### src/rtl/pc_gen_pkg.sv
// Shared types and helpers for the IF-stage program-counter generator.
package pc_gen_pkg;

  typedef enum logic [1:0] {
    BOOT = 2'd0,
    RUN  = 2'd1,
    PEND = 2'd2
  } pc_state_e;

  // Widest PC the pending-redirect slot can carry; narrower PCs are zero-extended.
  localparam int unsigned PC_MAX_W = 64;

  typedef struct packed {
    logic                valid;
    logic [PC_MAX_W-1:0] pc;
  } redirect_t;

  function automatic logic [PC_MAX_W-1:0] align_mask(input int unsigned instr_bytes);
    return PC_MAX_W'(instr_bytes - 32'd1);
  endfunction

endpackage

### src/rtl/pc_gen_hist.sv
// Ring buffer of the PCs replaced by applied traps/redirects; index 0 reads the newest entry.
module pc_gen_hist #(
  parameter int unsigned WIDTH = 32,
  parameter int unsigned DEPTH = 4
) (
  input  logic                     clk_i,
  input  logic                     rst_i,
  input  logic                     wr_en_i,
  input  logic [WIDTH-1:0]         wr_pc_i,
  input  logic [$clog2(DEPTH)-1:0] rd_idx_i,
  output logic [WIDTH-1:0]         rd_pc_o
);

  localparam int unsigned IDX_W = $clog2(DEPTH);

  logic [WIDTH-1:0] mem_q [DEPTH];
  logic [IDX_W-1:0] wr_ptr_q;
  logic [IDX_W-1:0] rd_ptr_s;

  // Entries are cleared on reset so never-written slots read as zero.
  always_ff @(posedge clk_i) begin
    if (rst_i) begin
      wr_ptr_q <= '0;
      for (int i = 0; i < int'(DEPTH); i++) begin
        mem_q[i] <= '0;
      end
    end else if (wr_en_i) begin
      mem_q[wr_ptr_q] <= wr_pc_i;
      wr_ptr_q        <= wr_ptr_q + IDX_W'(1);
    end
  end

  // DEPTH is a power of two, so the pointer arithmetic wraps naturally.
  assign rd_ptr_s = wr_ptr_q - rd_idx_i - IDX_W'(1);
  assign rd_pc_o  = mem_q[rd_ptr_s];

endmodule

### src/rtl/pc_gen.sv
// IF-stage PC generator: trap > redirect > pending redirect > stall > sequential, with flush counter.
// Optional redirect history ring buffer enabled by defining PC_GEN_HIST_EN.
module pc_gen
  import pc_gen_pkg::*;
#(
  parameter int unsigned       WIDTH        = 32,
  parameter logic [WIDTH-1:0]  RESET_VEC    = '0,
  parameter int unsigned       INSTR_BYTES  = 4,
  parameter int unsigned       FLUSH_CYCLES = 2,
  parameter int unsigned       HIST_DEPTH   = 4
) (
  input  logic                          clk_i,
  input  logic                          rst_i,
  input  logic                          stall_i,
  input  logic                          redirect_valid_i,
  input  logic [WIDTH-1:0]              redirect_pc_i,
  input  logic                          trap_valid_i,
  input  logic [WIDTH-1:0]              trap_vec_i,
  output logic [WIDTH-1:0]              current_pc_o,
  output logic                          pc_valid_o,
  output logic [WIDTH-1:0]              pc_plus_o,
  output logic                          kill_o,
  output logic                          misalign_o,
  output logic [WIDTH-1:0]              pc_debug_o,
  input  logic [$clog2(HIST_DEPTH)-1:0] hist_idx_i,
  output logic [WIDTH-1:0]              hist_pc_o
);

  localparam logic [WIDTH-1:0] LOW_MASK  = WIDTH'(align_mask(INSTR_BYTES));
  localparam logic [WIDTH-1:0] INC       = WIDTH'(INSTR_BYTES);
  localparam logic [2:0]       KILL_LOAD = 3'(FLUSH_CYCLES);

  pc_state_e        state_q, state_d;
  logic [WIDTH-1:0] pc_q, pc_d;
  redirect_t        pend_q, pend_d;
  logic [2:0]       kill_q, kill_d;
  logic             misalign_q, misalign_d;
  logic             valid_q, valid_d;
  logic             apply_s;
  logic [WIDTH-1:0] target_s;

  // Next-state selection; any applied target also reloads the flush counter.
  always_comb begin
    state_d    = state_q;
    pc_d       = pc_q;
    pend_d     = pend_q;
    misalign_d = 1'b0;
    apply_s    = 1'b0;
    target_s   = '0;
    if ((kill_q != 3'd0) && !stall_i) begin
      kill_d = kill_q - 3'd1;
    end else begin
      kill_d = kill_q;
    end
    case (state_q)
      BOOT: state_d = RUN;
      RUN, PEND: begin
        if (trap_valid_i) begin
          apply_s  = 1'b1;
          target_s = trap_vec_i;
        end else if (redirect_valid_i && !stall_i) begin
          apply_s  = 1'b1;
          target_s = redirect_pc_i;
        end else if (redirect_valid_i) begin
          pend_d.valid = 1'b1;
          pend_d.pc    = PC_MAX_W'(redirect_pc_i);
          state_d      = PEND;
        end else if (pend_q.valid && !stall_i) begin
          apply_s  = 1'b1;
          target_s = WIDTH'(pend_q.pc);
        end else if (stall_i) begin
          pc_d = pc_q;
        end else begin
          pc_d = pc_q + INC;
        end
      end
      default: state_d = BOOT;
    endcase
    if (apply_s) begin
      pc_d       = target_s & ~LOW_MASK;
      misalign_d = |(target_s & LOW_MASK);
      kill_d     = KILL_LOAD;
      pend_d     = '0;
      state_d    = RUN;
    end else begin
      misalign_d = 1'b0;
    end
    valid_d = (state_d != BOOT);
  end

  // State registers with synchronous reset.
  always_ff @(posedge clk_i) begin
    if (rst_i) begin
      state_q    <= BOOT;
      pc_q       <= RESET_VEC;
      pend_q     <= '0;
      kill_q     <= 3'd0;
      misalign_q <= 1'b0;
      valid_q    <= 1'b0;
    end else begin
      state_q    <= state_d;
      pc_q       <= pc_d;
      pend_q     <= pend_d;
      kill_q     <= kill_d;
      misalign_q <= misalign_d;
      valid_q    <= valid_d;
    end
  end

  assign current_pc_o = pc_q;
  assign pc_debug_o   = pc_q;
  assign pc_plus_o    = pc_q + INC;
  assign pc_valid_o   = valid_q;
  assign kill_o       = (kill_q != 3'd0);
  assign misalign_o   = misalign_q;

`ifdef PC_GEN_HIST_EN
  pc_gen_hist #(
    .WIDTH (WIDTH),
    .DEPTH (HIST_DEPTH)
  ) u_hist (
    .clk_i    (clk_i),
    .rst_i    (rst_i),
    .wr_en_i  (apply_s),
    .wr_pc_i  (pc_q),
    .rd_idx_i (hist_idx_i),
    .rd_pc_o  (hist_pc_o)
  );
`else
  logic unused_hist_s;
  assign unused_hist_s = ^hist_idx_i;
  assign hist_pc_o     = '0;
`endif

endmodule

### config.mk
export PLATFORM = asap7
export DESIGN_NAME = pc_gen
export DESIGN_NICKNAME = d
export VERILOG_FILES = /design/src/rtl/pc_gen_pkg.sv /design/src/rtl/pc_gen_hist.sv /design/src/rtl/pc_gen.sv
export SDC_FILE = /design/constraint.sdc
export NUM_CORES = 1
export LEC_CHECK = 0
export BUFFER_PORTS_ARGS = -buffer_cell BUFx4_ASAP7_75t_R
export CORE_MARGIN = 1.5
export CORE_UTILIZATION = 45
export CORNER = WC
export DETAILED_ROUTE_END_ITERATION = 10
export PLACE_DENSITY_LB_ADDON = 0.3
export SKIP_LAST_GASP = 1
export SYNTH_ARGS = -nofsm -noshare
export SYNTH_HDL_FRONTEND = slang
export SYNTH_SLANG_ARGS = --single-unit
### constraint.sdc
# times in ps, capacitances in fF
create_clock -name clk_i -period 790 [get_ports clk_i]
set_input_delay 158 -clock clk_i [delete_from_list [all_inputs] [get_ports clk_i]]
set_output_delay 158 -clock clk_i [all_outputs]
set_load 0.5 [all_outputs]
; ---- Yosys cells after proc, flatten, opt, wreduce, memory -nomap -nowiden
; Cells that the tools add are included.
[op_classes]
addsub = 2
n_eq_ne = 7
mux = 24
bitwise = 6
reduce_logical = 16
[op_table]
columns = op, n
row1 = $mux W32, 12
row2 = $add A32 B3 Y32 const B, 1
row3 = $mux W2, 6
row4 = $reduce_and A6 Y1, 2
row5 = $reduce_or A2 Y1, 4
row6 = $ne A2 B1 Y1 const B, 3
row7 = $not A1 Y1, 6
row8 = $reduce_bool A2 Y1, 3
row9 = $mux W1, 5
row10 = $ne A2 B2 Y1 const B, 2
row11 = $pmux W2 S2, 1
row12 = $reduce_and A4 Y1, 1
row13 = $logic_and A1 B1 Y1, 3
row14 = $reduce_bool A3 Y1, 1
row15 = $sub A3 B1 Y3 const B, 1
row16 = $eq A2 B1 Y1 const B, 1
row17 = $eq A2 B2 Y1 const B, 1
row18 = $logic_not A2 Y1, 1
row19 = $logic_not A1 Y1, 1
[word_totals]
register_bits = 72
in_bits = 71
out_inout_bits = 131
elab_cells = 64

; ---- Depth between registers and ports, before layout
; Gate-level depths: netlist (run 1).
[depth]
ltp_word = 9
mapped_depth = 8
depth_no_buf = 6

; ---- Worst setup path before layout (run 1)
; No wires, ideal clock.
[synth_timing]
path_type = register to output
from = reg pc_q[2] (netlist: current_pc_o[2])
to = out pc_plus_o[31]
arrival_ps = 464.1
setup_slack_ps = 167.9
stages_incl_launch_ff = 6
path_cell_list = DFFHQNx1 OR5x1 OR4x1 NOR2x1 AND5x1 XNOR2x2
[synth_between]
elab_chain_len = 1
[synth_rtl]
columns = item, line_no
row1 = start: declaration, pc_gen.sv:34  ; logic [WIDTH-1:0] pc_q, pc_d;
row2 = start signal: assignment, pc_gen.sv:102  ; pc_q <= pc_d;
row3 = $add A32 B3 Y32, pc_gen.sv:112  ; assign pc_plus_o = pc_q + INC;
row4 = end: declaration, pc_gen.sv:21  ; output logic [WIDTH-1:0] pc_plus_o,
; Every way passes these cells.

; ---- Final worst setup path (run 1)
[layout_timing]
from = reg pc_q[6] (netlist: current_pc_o[6])
to = out pc_plus_o[31]
; Same word-level chain as after synthesis.

==> metrics.cfg, run 1 <==
[status]
status = finished, final reports clean

[synth]
synth-async-reset-ratio_pct = 0
netlist_instances = 632
ys.flop_type = DFFHQNx1
yosysMostFrequentCell = BUFx2
yosysWarnings = 1
synthTopCellsByArea = DFFHQNx1 (29%), BUFx2 (16%), OA211x2 (10%), AO21x1 (7.3%), OA21x2 (6.2%)
synth_common_cells = BUFx2 (153), INVx1 (73), DFFHQNx1 (70)
synth_largest_area_cell = DFFHQNx1
synth.avg_cell_area_sq_um = 0.1126
ys_seq_area_share_pct = 28.68
synth_seq_cells = 70
yosysTopAreaCellShare_pct = 28.68
post_synth_instance_area_sq_um = 71.17
ys_types = 29

[clocking]
cts-htree-levels = 3
cts_tree = done
cts-root-buf = BUFx4
cts.sinks = 70
ctsHoldBuffers = 0
clkTransAtPathRegs_ps = 34
cts_buffer_depth = 2
clock_latency_ps = 93
cts-buffers-inserted = 9

[sta]
drv_slew = 0
fin_skew_ps = 6.634
setup_tns_ps = 0
timing.final.crit_share_pct = 97.20
hold_violations = 0
tightest_slew_ps = 211.9
fmax_mhz = 1302
min_period_ps = 767.9
relSlewSlack_pct = 33.78
setup_viol = 0
fin_ws_ps = 22.10
rsz0062_at_grt = false

[worst_setup_path]
worstPathCellList = OR5x1 -> OR4x2 -> BUFx6f -> NOR2x1 -> AND5x1 -> XNOR2x2 -> BUFx4
worstPathMaxFanout = 5
cpMaxStageDelayCell = OR5x1
rrSetupSlack_ps = 224
path_buf_inv = 2
critPathLaunchType = flip-flop
slowest_delay_ps = 103
worstPathArrival_ps = 610
critPathKind = reg -> out
cp-end-kind = output port
critPathTopFamily = simple AND/OR/NAND/NOR gates
required_ps = 632

[power]
switching_power_w = 0.00005746
fin_total_pwr_w = 0.0002174
peakVddDrop_v = 0.0007765
sw_frac_of_total_pct = 26.43
internal_power_w = 0.0001587
leakage_nw = 1204
power_frac_clock_pct = 28.6
p_comb_share_pct = 29.1
powerDensity_mw_per_mm2 = 2596
seq_power_share_pct = 42.3

[routing]
drt_wl_total_mm = 1.894
drc_errors = 0
vias_per_cell = 7.414
wl_per_cell_um = 2.373
drtIter0Drc = 187
wl_m2_um = 674
first_pass_iters = 6
ant_nets = 0
wl_m4_um = 217
wl_m3_um = 850
num_vias = 5916

[job]
maxCapViolations = 0

[finish]
syn_to_final_growth_pct = 17.70
final_area_sq_um = 83.76
layout-drive-gt1-share_pct = 49.43
seq_area_sq_um = 20.41
multiInputGateArea_sq_um = 36.29
fillCellCount = 874
diodes = 0
nets = 772

[floorplan]
coreArea_sq_um = 155.6
die-area_sq_um = 242.6
pin_count = 202
die_height_um = 15.58
fp.dieW_um = 15.58
initial_core_util_pct = 45.74
num_rows = 46

[global_route]
grt_max_degree = 39
grt_pass1_wl_mm = 2.834
gr-total-overflow = 0
track_usage_pct = 9.094
grt_pass1_vias = 5464

[placement]
dp_worst_setup_slack_ps = 84.39
placed_area_sq_um = 81.40
gp_congestion = 0.5557
dp_hpwl_mm = 1.473
io_buffers = 161

[hold_path]
min_path_type = reg -> reg

-- cells by family after synthesis --
logic type / Yosys count / synth area share [%]
buffers and inverters: 227 / 20.28
AO/OA/AOI/OAI: 217 / 33.72
AND/OR/NAND/NOR: 98 / 12.97
flip-flops: 70 / 28.68
XOR/XNOR: 19 / 4.282
other: 1 / 0.06146
-- worst reg2reg max path, delay by kind of cell (launching register included) --
| kind | cells | stage delay (ps) |
|---|---|---|
| compound gates | 4 | 224 |
| xor+xnor | 1 | 141 |
| flops | 1 | 102 |
| buf+inv | 1 | 96 |
-- cells in the final DEF, fill, tap and decap left out, types with 17 or more instances in the layout --
cell type / netlist / routed
DFFHQNx1: 70 / 70
XNOR2x2: 17 / 17
BUFx4: 0 / 170
OR3x1: 18 / 18
TIELOx1: 1 / 38
OA21x2: 43 / 43
AND2x2: 21 / 21
OA211x2: 64 / 64
AO21x1: 59 / 59
AO221x1: 30 / 30
INVx1: 73 / 73
-- state kept, by name, summed over array words and instances, names as in the netlist --
name and count:
pend_q 33, current_pc_o 30, kill_q 3, state_q 2, misalign_o 1, pc_valid_o 1
-- routing by layer --
layer | vias up | share of wire [%] | GRT usage [%]
M3 | 462 | 45 | 17.16
M5 | 0 | 8.0 | 4.952
M4 | 141 | 11 | 3.510
M6 | 0 | 0 | 0
M7 | - | 0 | 0
M1 | 2208 | - | -
M2 | 3105 | 36 | 18.94
-- final cells by class --
class	count	area share [%]
clock buffers	15	2.193
inverters	73	3.812
clock inverters	1	0.08703
multi-input cells	334	43.32
tie cells	38	1.984
flip-flops and latches	70	24.37
well taps	92	3.203
repair buffers	175	21.03
-- stage by stage --
stage | hold slack [ps] | instances | util, %
4_1_cts | 86.06 | 796 | 53.69
6_report | 86.30 | 798 | 53.83
3_3_place_gp | 81.29 | 777 | 52.31
3_5_place_dp | 85.92 | 777 | 52.31
2_1_floorplan | 78.94 | 669 | -
5_1_grt | 87.94 | 798 | 53.83
-- power by group through the flow --
stage | clock network, W | registers, W | logic, W
2_1_floorplan | 0 | 0.0000950 | 0.0000438
3_3_place_gp | 0 | 0.0000954 | 0.0000622
3_5_place_dp | 0 | 0.0000955 | 0.0000626
4_1_cts | 0.0000626 | 0.0000919 | 0.0000636
5_1_grt | 0.0000653 | 0.0000922 | 0.0000666
6_report | 0.0000621 | 0.0000920 | 0.0000634
-- final timing paths --
kind	depth (start not counted)	start	endpoint
worst max register to register	6	state_q[0]$_SDFF_PP0_	current_pc_o[2]$_SDFFE_PP0P_
worst max-delay path	7	current_pc_o[6]$_SDFFE_PP0P_	pc_plus_o[31]
worst min-delay path	1	pend_q[64]$_SDFFE_PP0P_	pend_q[64]$_SDFFE_PP0P_
worst min register to register	1	pend_q[64]$_SDFFE_PP0P_	pend_q[64]$_SDFFE_PP0P_
-- what timing repair did --
action                     4_1_cts  5_1_grt
pin swaps                        0        1
setup endpoints to repair        4        3
resized for setup                1        0
setup buffers                    3        2
hold endpoints to repair         0        0
Power figures use the tool's default switching activity.
==> run 2, diff against run 1 <==
CORE_MARGIN = 3   (was 1.5)
CORE_UTILIZATION = 52   (was 45)
==> run 2 against run 1 <==
Against the previous run:
- global-route usage down 1.2 points
- non-clock buffer count grew 4
- clock-buffer cell count decreased by 1
- register-to-register slack got worse by 32 ps
- clock skew is essentially flat
- critical path type unchanged
- largest cell class unchanged
- largest power group unchanged
==> metrics.cfg, run 2 (synthesized netlist as in run 1, its figures left out) <==
[status]
status = finished, final reports clean

[sta]
fin_ws_ps = 30.58
holdWs_ps = 84.86
fin_skew_ps = 6.660
drv_slew = 0
timing.final.crit_share_pct = 96.13
setup_viol = 0
hold_violations = 0
setup_tns_ps = 0
tightest_slew_ps = 260.2
relSlewSlack_pct = 18.69
rsz0062_at_grt = false
min_period_ps = 759.4
fmax_mhz = 1317

[floorplan]
num_rows = 42
coreArea_sq_um = 132.3
initial_core_util_pct = 53.80
pin_count = 202
fp.dieW_um = 17.70
die_height_um = 17.70
die-area_sq_um = 313.2

[clocking]
cts-root-buf = BUFx4
cts_tree = done
clock_latency_ps = 93
cts-htree-levels = 3
cts_resized = 0
ctsHoldBuffers = 0
cts.sinks = 70
clkTransAtPathRegs_ps = 36
cts_buffer_depth = 2
cts-buffers-inserted = 9

[routing]
drtIter0Drc = 172
drc_errors = 0
wl_m4_um = 349
wl_per_cell_um = 2.727
wl_m3_um = 895
first_pass_iters = 4
ant_nets = 0
drt_wl_total_mm = 2.165
num_vias = 5984
wl_m2_um = 668
vias_per_cell = 7.537

[finish]
nets = 776
layout-drive-gt1-share_pct = 49.58
top_register = pend_q
utilization_pct = 63.08
seq_area_sq_um = 20.41
fillCellCount = 730
largest_reg_flops = 33
diodes = 0
syn_to_final_growth_pct = 17.25
final_common_cell = BUFx4
final_cell_mix = BUFx4 (170), INVx1 (73), DFFHQNx1 (70)
final_area_sq_um = 83.44
multiInputGateArea_sq_um = 36.28

[placement]
io_buffers = 161
placed_area_sq_um = 81.17
dp_hpwl_mm = 1.733
dp_worst_setup_slack_ps = 108.2
gp_congestion = 0.5801

[worst_setup_path]
cp-end-kind = output port
required_ps = 632
worstPathArrival_ps = 601
critPathKind = reg -> out
worstPathMaxFanout = 11
critPathLaunchType = flip-flop

[global_route]
grt_max_degree = 39
gr-total-overflow = 0
track_usage_pct = 7.920
grt_pass1_wl_mm = 3.150
grt_pass1_vias = 5400

[power]
seq_power_share_pct = 43.2
power_frac_clock_pct = 26.6
leakage_nw = 1197
peakVddDrop_v = 0.0009501
p_comb_share_pct = 30.2
powerDensity_mw_per_mm2 = 2553
internal_power_w = 0.0001530
sw_frac_of_total_pct = 27.61
switching_power_w = 0.00005880

[hold_path]
min_path_type = reg -> reg

[job]
maxCapViolations = 0

[run 2: cell types whose count changed in the layout (fill, tap and decap cells not counted), sizes merged]
cell	delta
BUF	+3
INV	+1
[run 2: layer usage]
metal / global-route usage, % / part of all wire [%] / up-vias
M1: - / - / 2216
M2: 14.66 / 31 / 3100
M3: 13.44 / 41 / 502
M4: 5.526 / 16 / 164
M5: 5.905 / 12 / 2
M6: 0 / 0 / 0
M7: 0 / 0 / -
[run 2: timing repair]
action	in CTS	in global routing
hold endpoints to repair	0	0
setup buffers	0	8
setup endpoints to repair	0	6
[run 2: final cells by class]
class | count | share of cell area [%]
repair buffers | 179 | 21.28
flip-flops and latches | 70 | 24.46
clock buffers | 14 | 1.852
inverters | 73 | 3.827
clock inverters | 2 | 0.1747
multi-input cells | 334 | 43.47
tie cells | 38 | 1.992
well taps | 84 | 2.936
[run 2: path summary, 6_finish.rpt]
path,slack (ps),cells past startpoint,startpoint,end
min,85,1,pend_q[64]$_SDFFE_PP0P_,pend_q[64]$_SDFFE_PP0P_
max reg2reg,193,5,state_q[0]$_SDFF_PP0_,pend_q[20]$_SDFFE_PP0P_
min reg2reg,85,1,pend_q[64]$_SDFFE_PP0P_,pend_q[64]$_SDFFE_PP0P_
max,31,7,current_pc_o[2]$_SDFFE_PP0P_,pc_plus_o[22]
[run 2: per-stage QoR]
| step | instances | power (W) |
|---|---|---|
| floorplan | 669 | 0.0001388 |
| global placement | 770 | 0.0001582 |
| detailed placement | 770 | 0.0001588 |
| CTS | 786 | 0.0002126 |
| global route | 794 | 0.0002196 |
| finish | 794 | 0.0002130 |
[run 2: critical path, stage by stage, from the launching register on]
cell      delay [ps]
DFFHQNx1         104
OR5x1             84
OR4x1             77
BUFx2             63
OR4x1             78
OA21x2            49
NOR2x1            16
BUFx4             35
[run 2: power groups by stage]
stage                     sequential (W)  combinational [W]   clock, W
after floorplan                0.0000950          0.0000438          0
after global placement         0.0000954          0.0000627          0
final                          0.0000921          0.0000642  0.0000567
after global routing           0.0000923          0.0000677  0.0000595
after detailed placement       0.0000955          0.0000633          0
after CTS                      0.0000923          0.0000634  0.0000569
==> run 3, diff against run 2 <==
BUFFER_PORTS_ARGS = -buffer_cell BUFx3_ASAP7_75t_R   (was -buffer_cell BUFx4_ASAP7_75t_R)
GPL_ROUTABILITY_DRIVEN = 0   (was not set)
clock period = 763 ps   (was 790 ps; I/O delays follow)
==> run 3 against run 2 <==
Against the previous run:
- wire length grew 1.2%
- total power grew 0.85%
- register-to-register slack lost 37 ps
- non-clock buffer count shrank 4
- sequential power grew 3.5%
- first-iteration DRC count shrank 31%
- via count shrank 0.13%
- cell area shrank 3.2%
- clock-buffer cell count grew 1
- clock skew shrank 1.1 ps
- largest power group unchanged
==> metrics.cfg, run 3 (synthesized netlist as in run 1, its figures left out) <==
[worst_setup_path]
cpMaxStageDelayCell = OR5x1
worstPathCellList = OR5x1 -> OR4x1 -> OR3x1 -> OR5x1 -> OA21x2 -> BUFx3
worstPathArrival_ps = 587
critPathLaunchType = flip-flop
cp-end-kind = output port
rr_worst_depth = 6
crit_top_cell = OR5x1
worstPathMaxFanout = 5
critPathKind = reg -> out
required_ps = 610
slowest_delay_ps = 97

[floorplan]
fp.dieW_um = 17.70
coreArea_sq_um = 132.3
num_rows = 42
pin_count = 202
die_height_um = 17.70
die-area_sq_um = 313.2
initial_core_util_pct = 53.80

[clocking]
cts-root-buf = BUFx4
cts-htree-levels = 3
ctsHoldBuffers = 0
cts_tree = done
clkTransAtPathRegs_ps = 33
cts_buffer_depth = 2
clock_latency_ps = 92
cts-buffers-inserted = 9
cts.sinks = 70

[finish]
largest_reg_flops = 33
diodes = 0
fillCellCount = 740
top_register = pend_q
syn_to_final_growth_pct = 13.48
layout-drive-gt1-share_pct = 49.22
nets = 772
final_cell_mix = BUFx3 (164), INVx1 (73), DFFHQNx1 (70)
final_common_cell = BUFx3

[global_route]
grt_max_degree = 39
track_usage_pct = 8.060
gr-total-overflow = 0
grt_pass1_wl_mm = 3.182
gr-usage-m4_pct = 5.084
grt.m2_usage_pct = 15.26
grt_pass1_vias = 5366
m3_usage_pct = 13.97
grt_busiest_layer = M2

[routing]
drc_errors = 0
ant_nets = 0
wl_per_cell_um = 2.777
first_pass_iters = 4
vias_per_cell = 7.574
drtIter0Drc = 118
drt_wl_total_mm = 2.191
num_vias = 5976

[power]
powerDensity_mw_per_mm2 = 2660
power_frac_clock_pct = 26.3
peakVddDrop_v = 0.001075
sw_frac_of_total_pct = 27.78
switching_power_w = 0.00005968
seq_power_share_pct = 44.4
leakage_nw = 1120
p_comb_share_pct = 29.4
fin_total_pwr_w = 0.0002148
internal_power_w = 0.0001540

[sta]
fin_skew_ps = 5.544
tightest_slew_ps = 204.3
min_period_ps = 740.0
timing.final.crit_share_pct = 96.98
relSlewSlack_pct = 36.17
rsz0062_at_grt = false
setup_tns_ps = 0
drv_slew = 0
fmax_mhz = 1351
setup_viol = 0
hold_violations = 0

[hold_path]
min_path_type = in -> reg
hold_depth = 2

[status]
status = finished, final reports clean

[placement]
dp_hpwl_mm = 1.754
io_buffers = 161

[job]
maxCapViolations = 0

==> run 3: cell types whose count changed in the layout (fill, tap and decap cells not counted) <==
cell	change
BUFx4	-161
BUFx4f	-1
INVx3	-2
BUFx2	-5
BUFx5	+1
BUFx3	+163
==> run 3: metal layers <==
metal	up-vias	routed length, um
M1	2207	-
M3	482	918
M2	3123	691
M6	0	0
M4	164	338
M7	-	0
M5	0	243
==> run 3: worst paths after layout <==
check | start | to | slack [ps]
max | current_pc_o[5]$_SDFFE_PP0P_ | pc_plus_o[27] | 23
min reg2reg | pend_q[64]$_SDFFE_PP0P_ | pend_q[64]$_SDFFE_PP0P_ | 85
min | rst_i | state_q[0]$_SDFF_PP0_ | 81
max reg2reg | state_q[0]$_SDFF_PP0_ | current_pc_o[23]$_SDFFE_PP0P_ | 156
==> run 3: critical path: cells and delay by family, from the launching register on <==
| kind | cells | cell delay, ps |
|---|---|---|
| DFF | 1 | 90 |
| AOI/OAI and AO/OA | 1 | 38 |
| and+or+nand+nor | 4 | 339 |
| buffers and inverters | 1 | 27 |
==> run 3: layout make-up <==
| cell class | count | area [sq um] | share of cell area (%) |
|---|---|---|---|
| Inverter | 73 | 3.193 | 3.954 |
| Multi-Input combinational cell | 334 | 36.28 | 44.92 |
| Timing Repair Buffer | 175 | 15.19 | 18.81 |
| Tap cell | 84 | 2.449 | 3.033 |
| Tie cell | 38 | 1.662 | 2.058 |
| Sequential cell | 70 | 20.41 | 25.28 |
| Clock buffer | 15 | 1.575 | 1.950 |
==> run 3: timing repair <==
item / in CTS / in global routing
pin swaps: 0 / 2
endpoints found under the hold margin: 0 / 0
endpoints found under the setup margin: 4 / 3
gates cloned: 0 / 0
setup buffers: 3 / 1
gates resized for setup: 0 / 1
==> run 3: power by group through the flow <==
stage	registers, W	logic [W]	clock network [W]
3_3_place_gp	0.0000988	0.0000618	0
2_1_floorplan	0.0000984	0.0000453	0
5_1_grt	0.0000955	0.0000668	0.0000599
4_1_cts	0.0000953	0.0000633	0.0000564
3_5_place_dp	0.0000990	0.0000623	0
6_report	0.0000953	0.0000630	0.0000565
==> run 3: per-stage QoR <==
step / hold slack, ps / utilization [%] / worst slack [ps] / cells / instance area (sq um)
global route: 74.50 / 61.06 / 4.180 / 789 / 80.76
global placement: 82.17 / 59.63 / 89.71 / 770 / 78.88
floorplan: 78.94 / - / 146.3 / 669 / 72.78
CTS: 77.84 / 60.99 / 2.863 / 788 / 80.67
detailed placement: 84.34 / 59.63 / 85.97 / 770 / 78.88
finish: 81.27 / 61.06 / 23.01 / 789 / 80.76
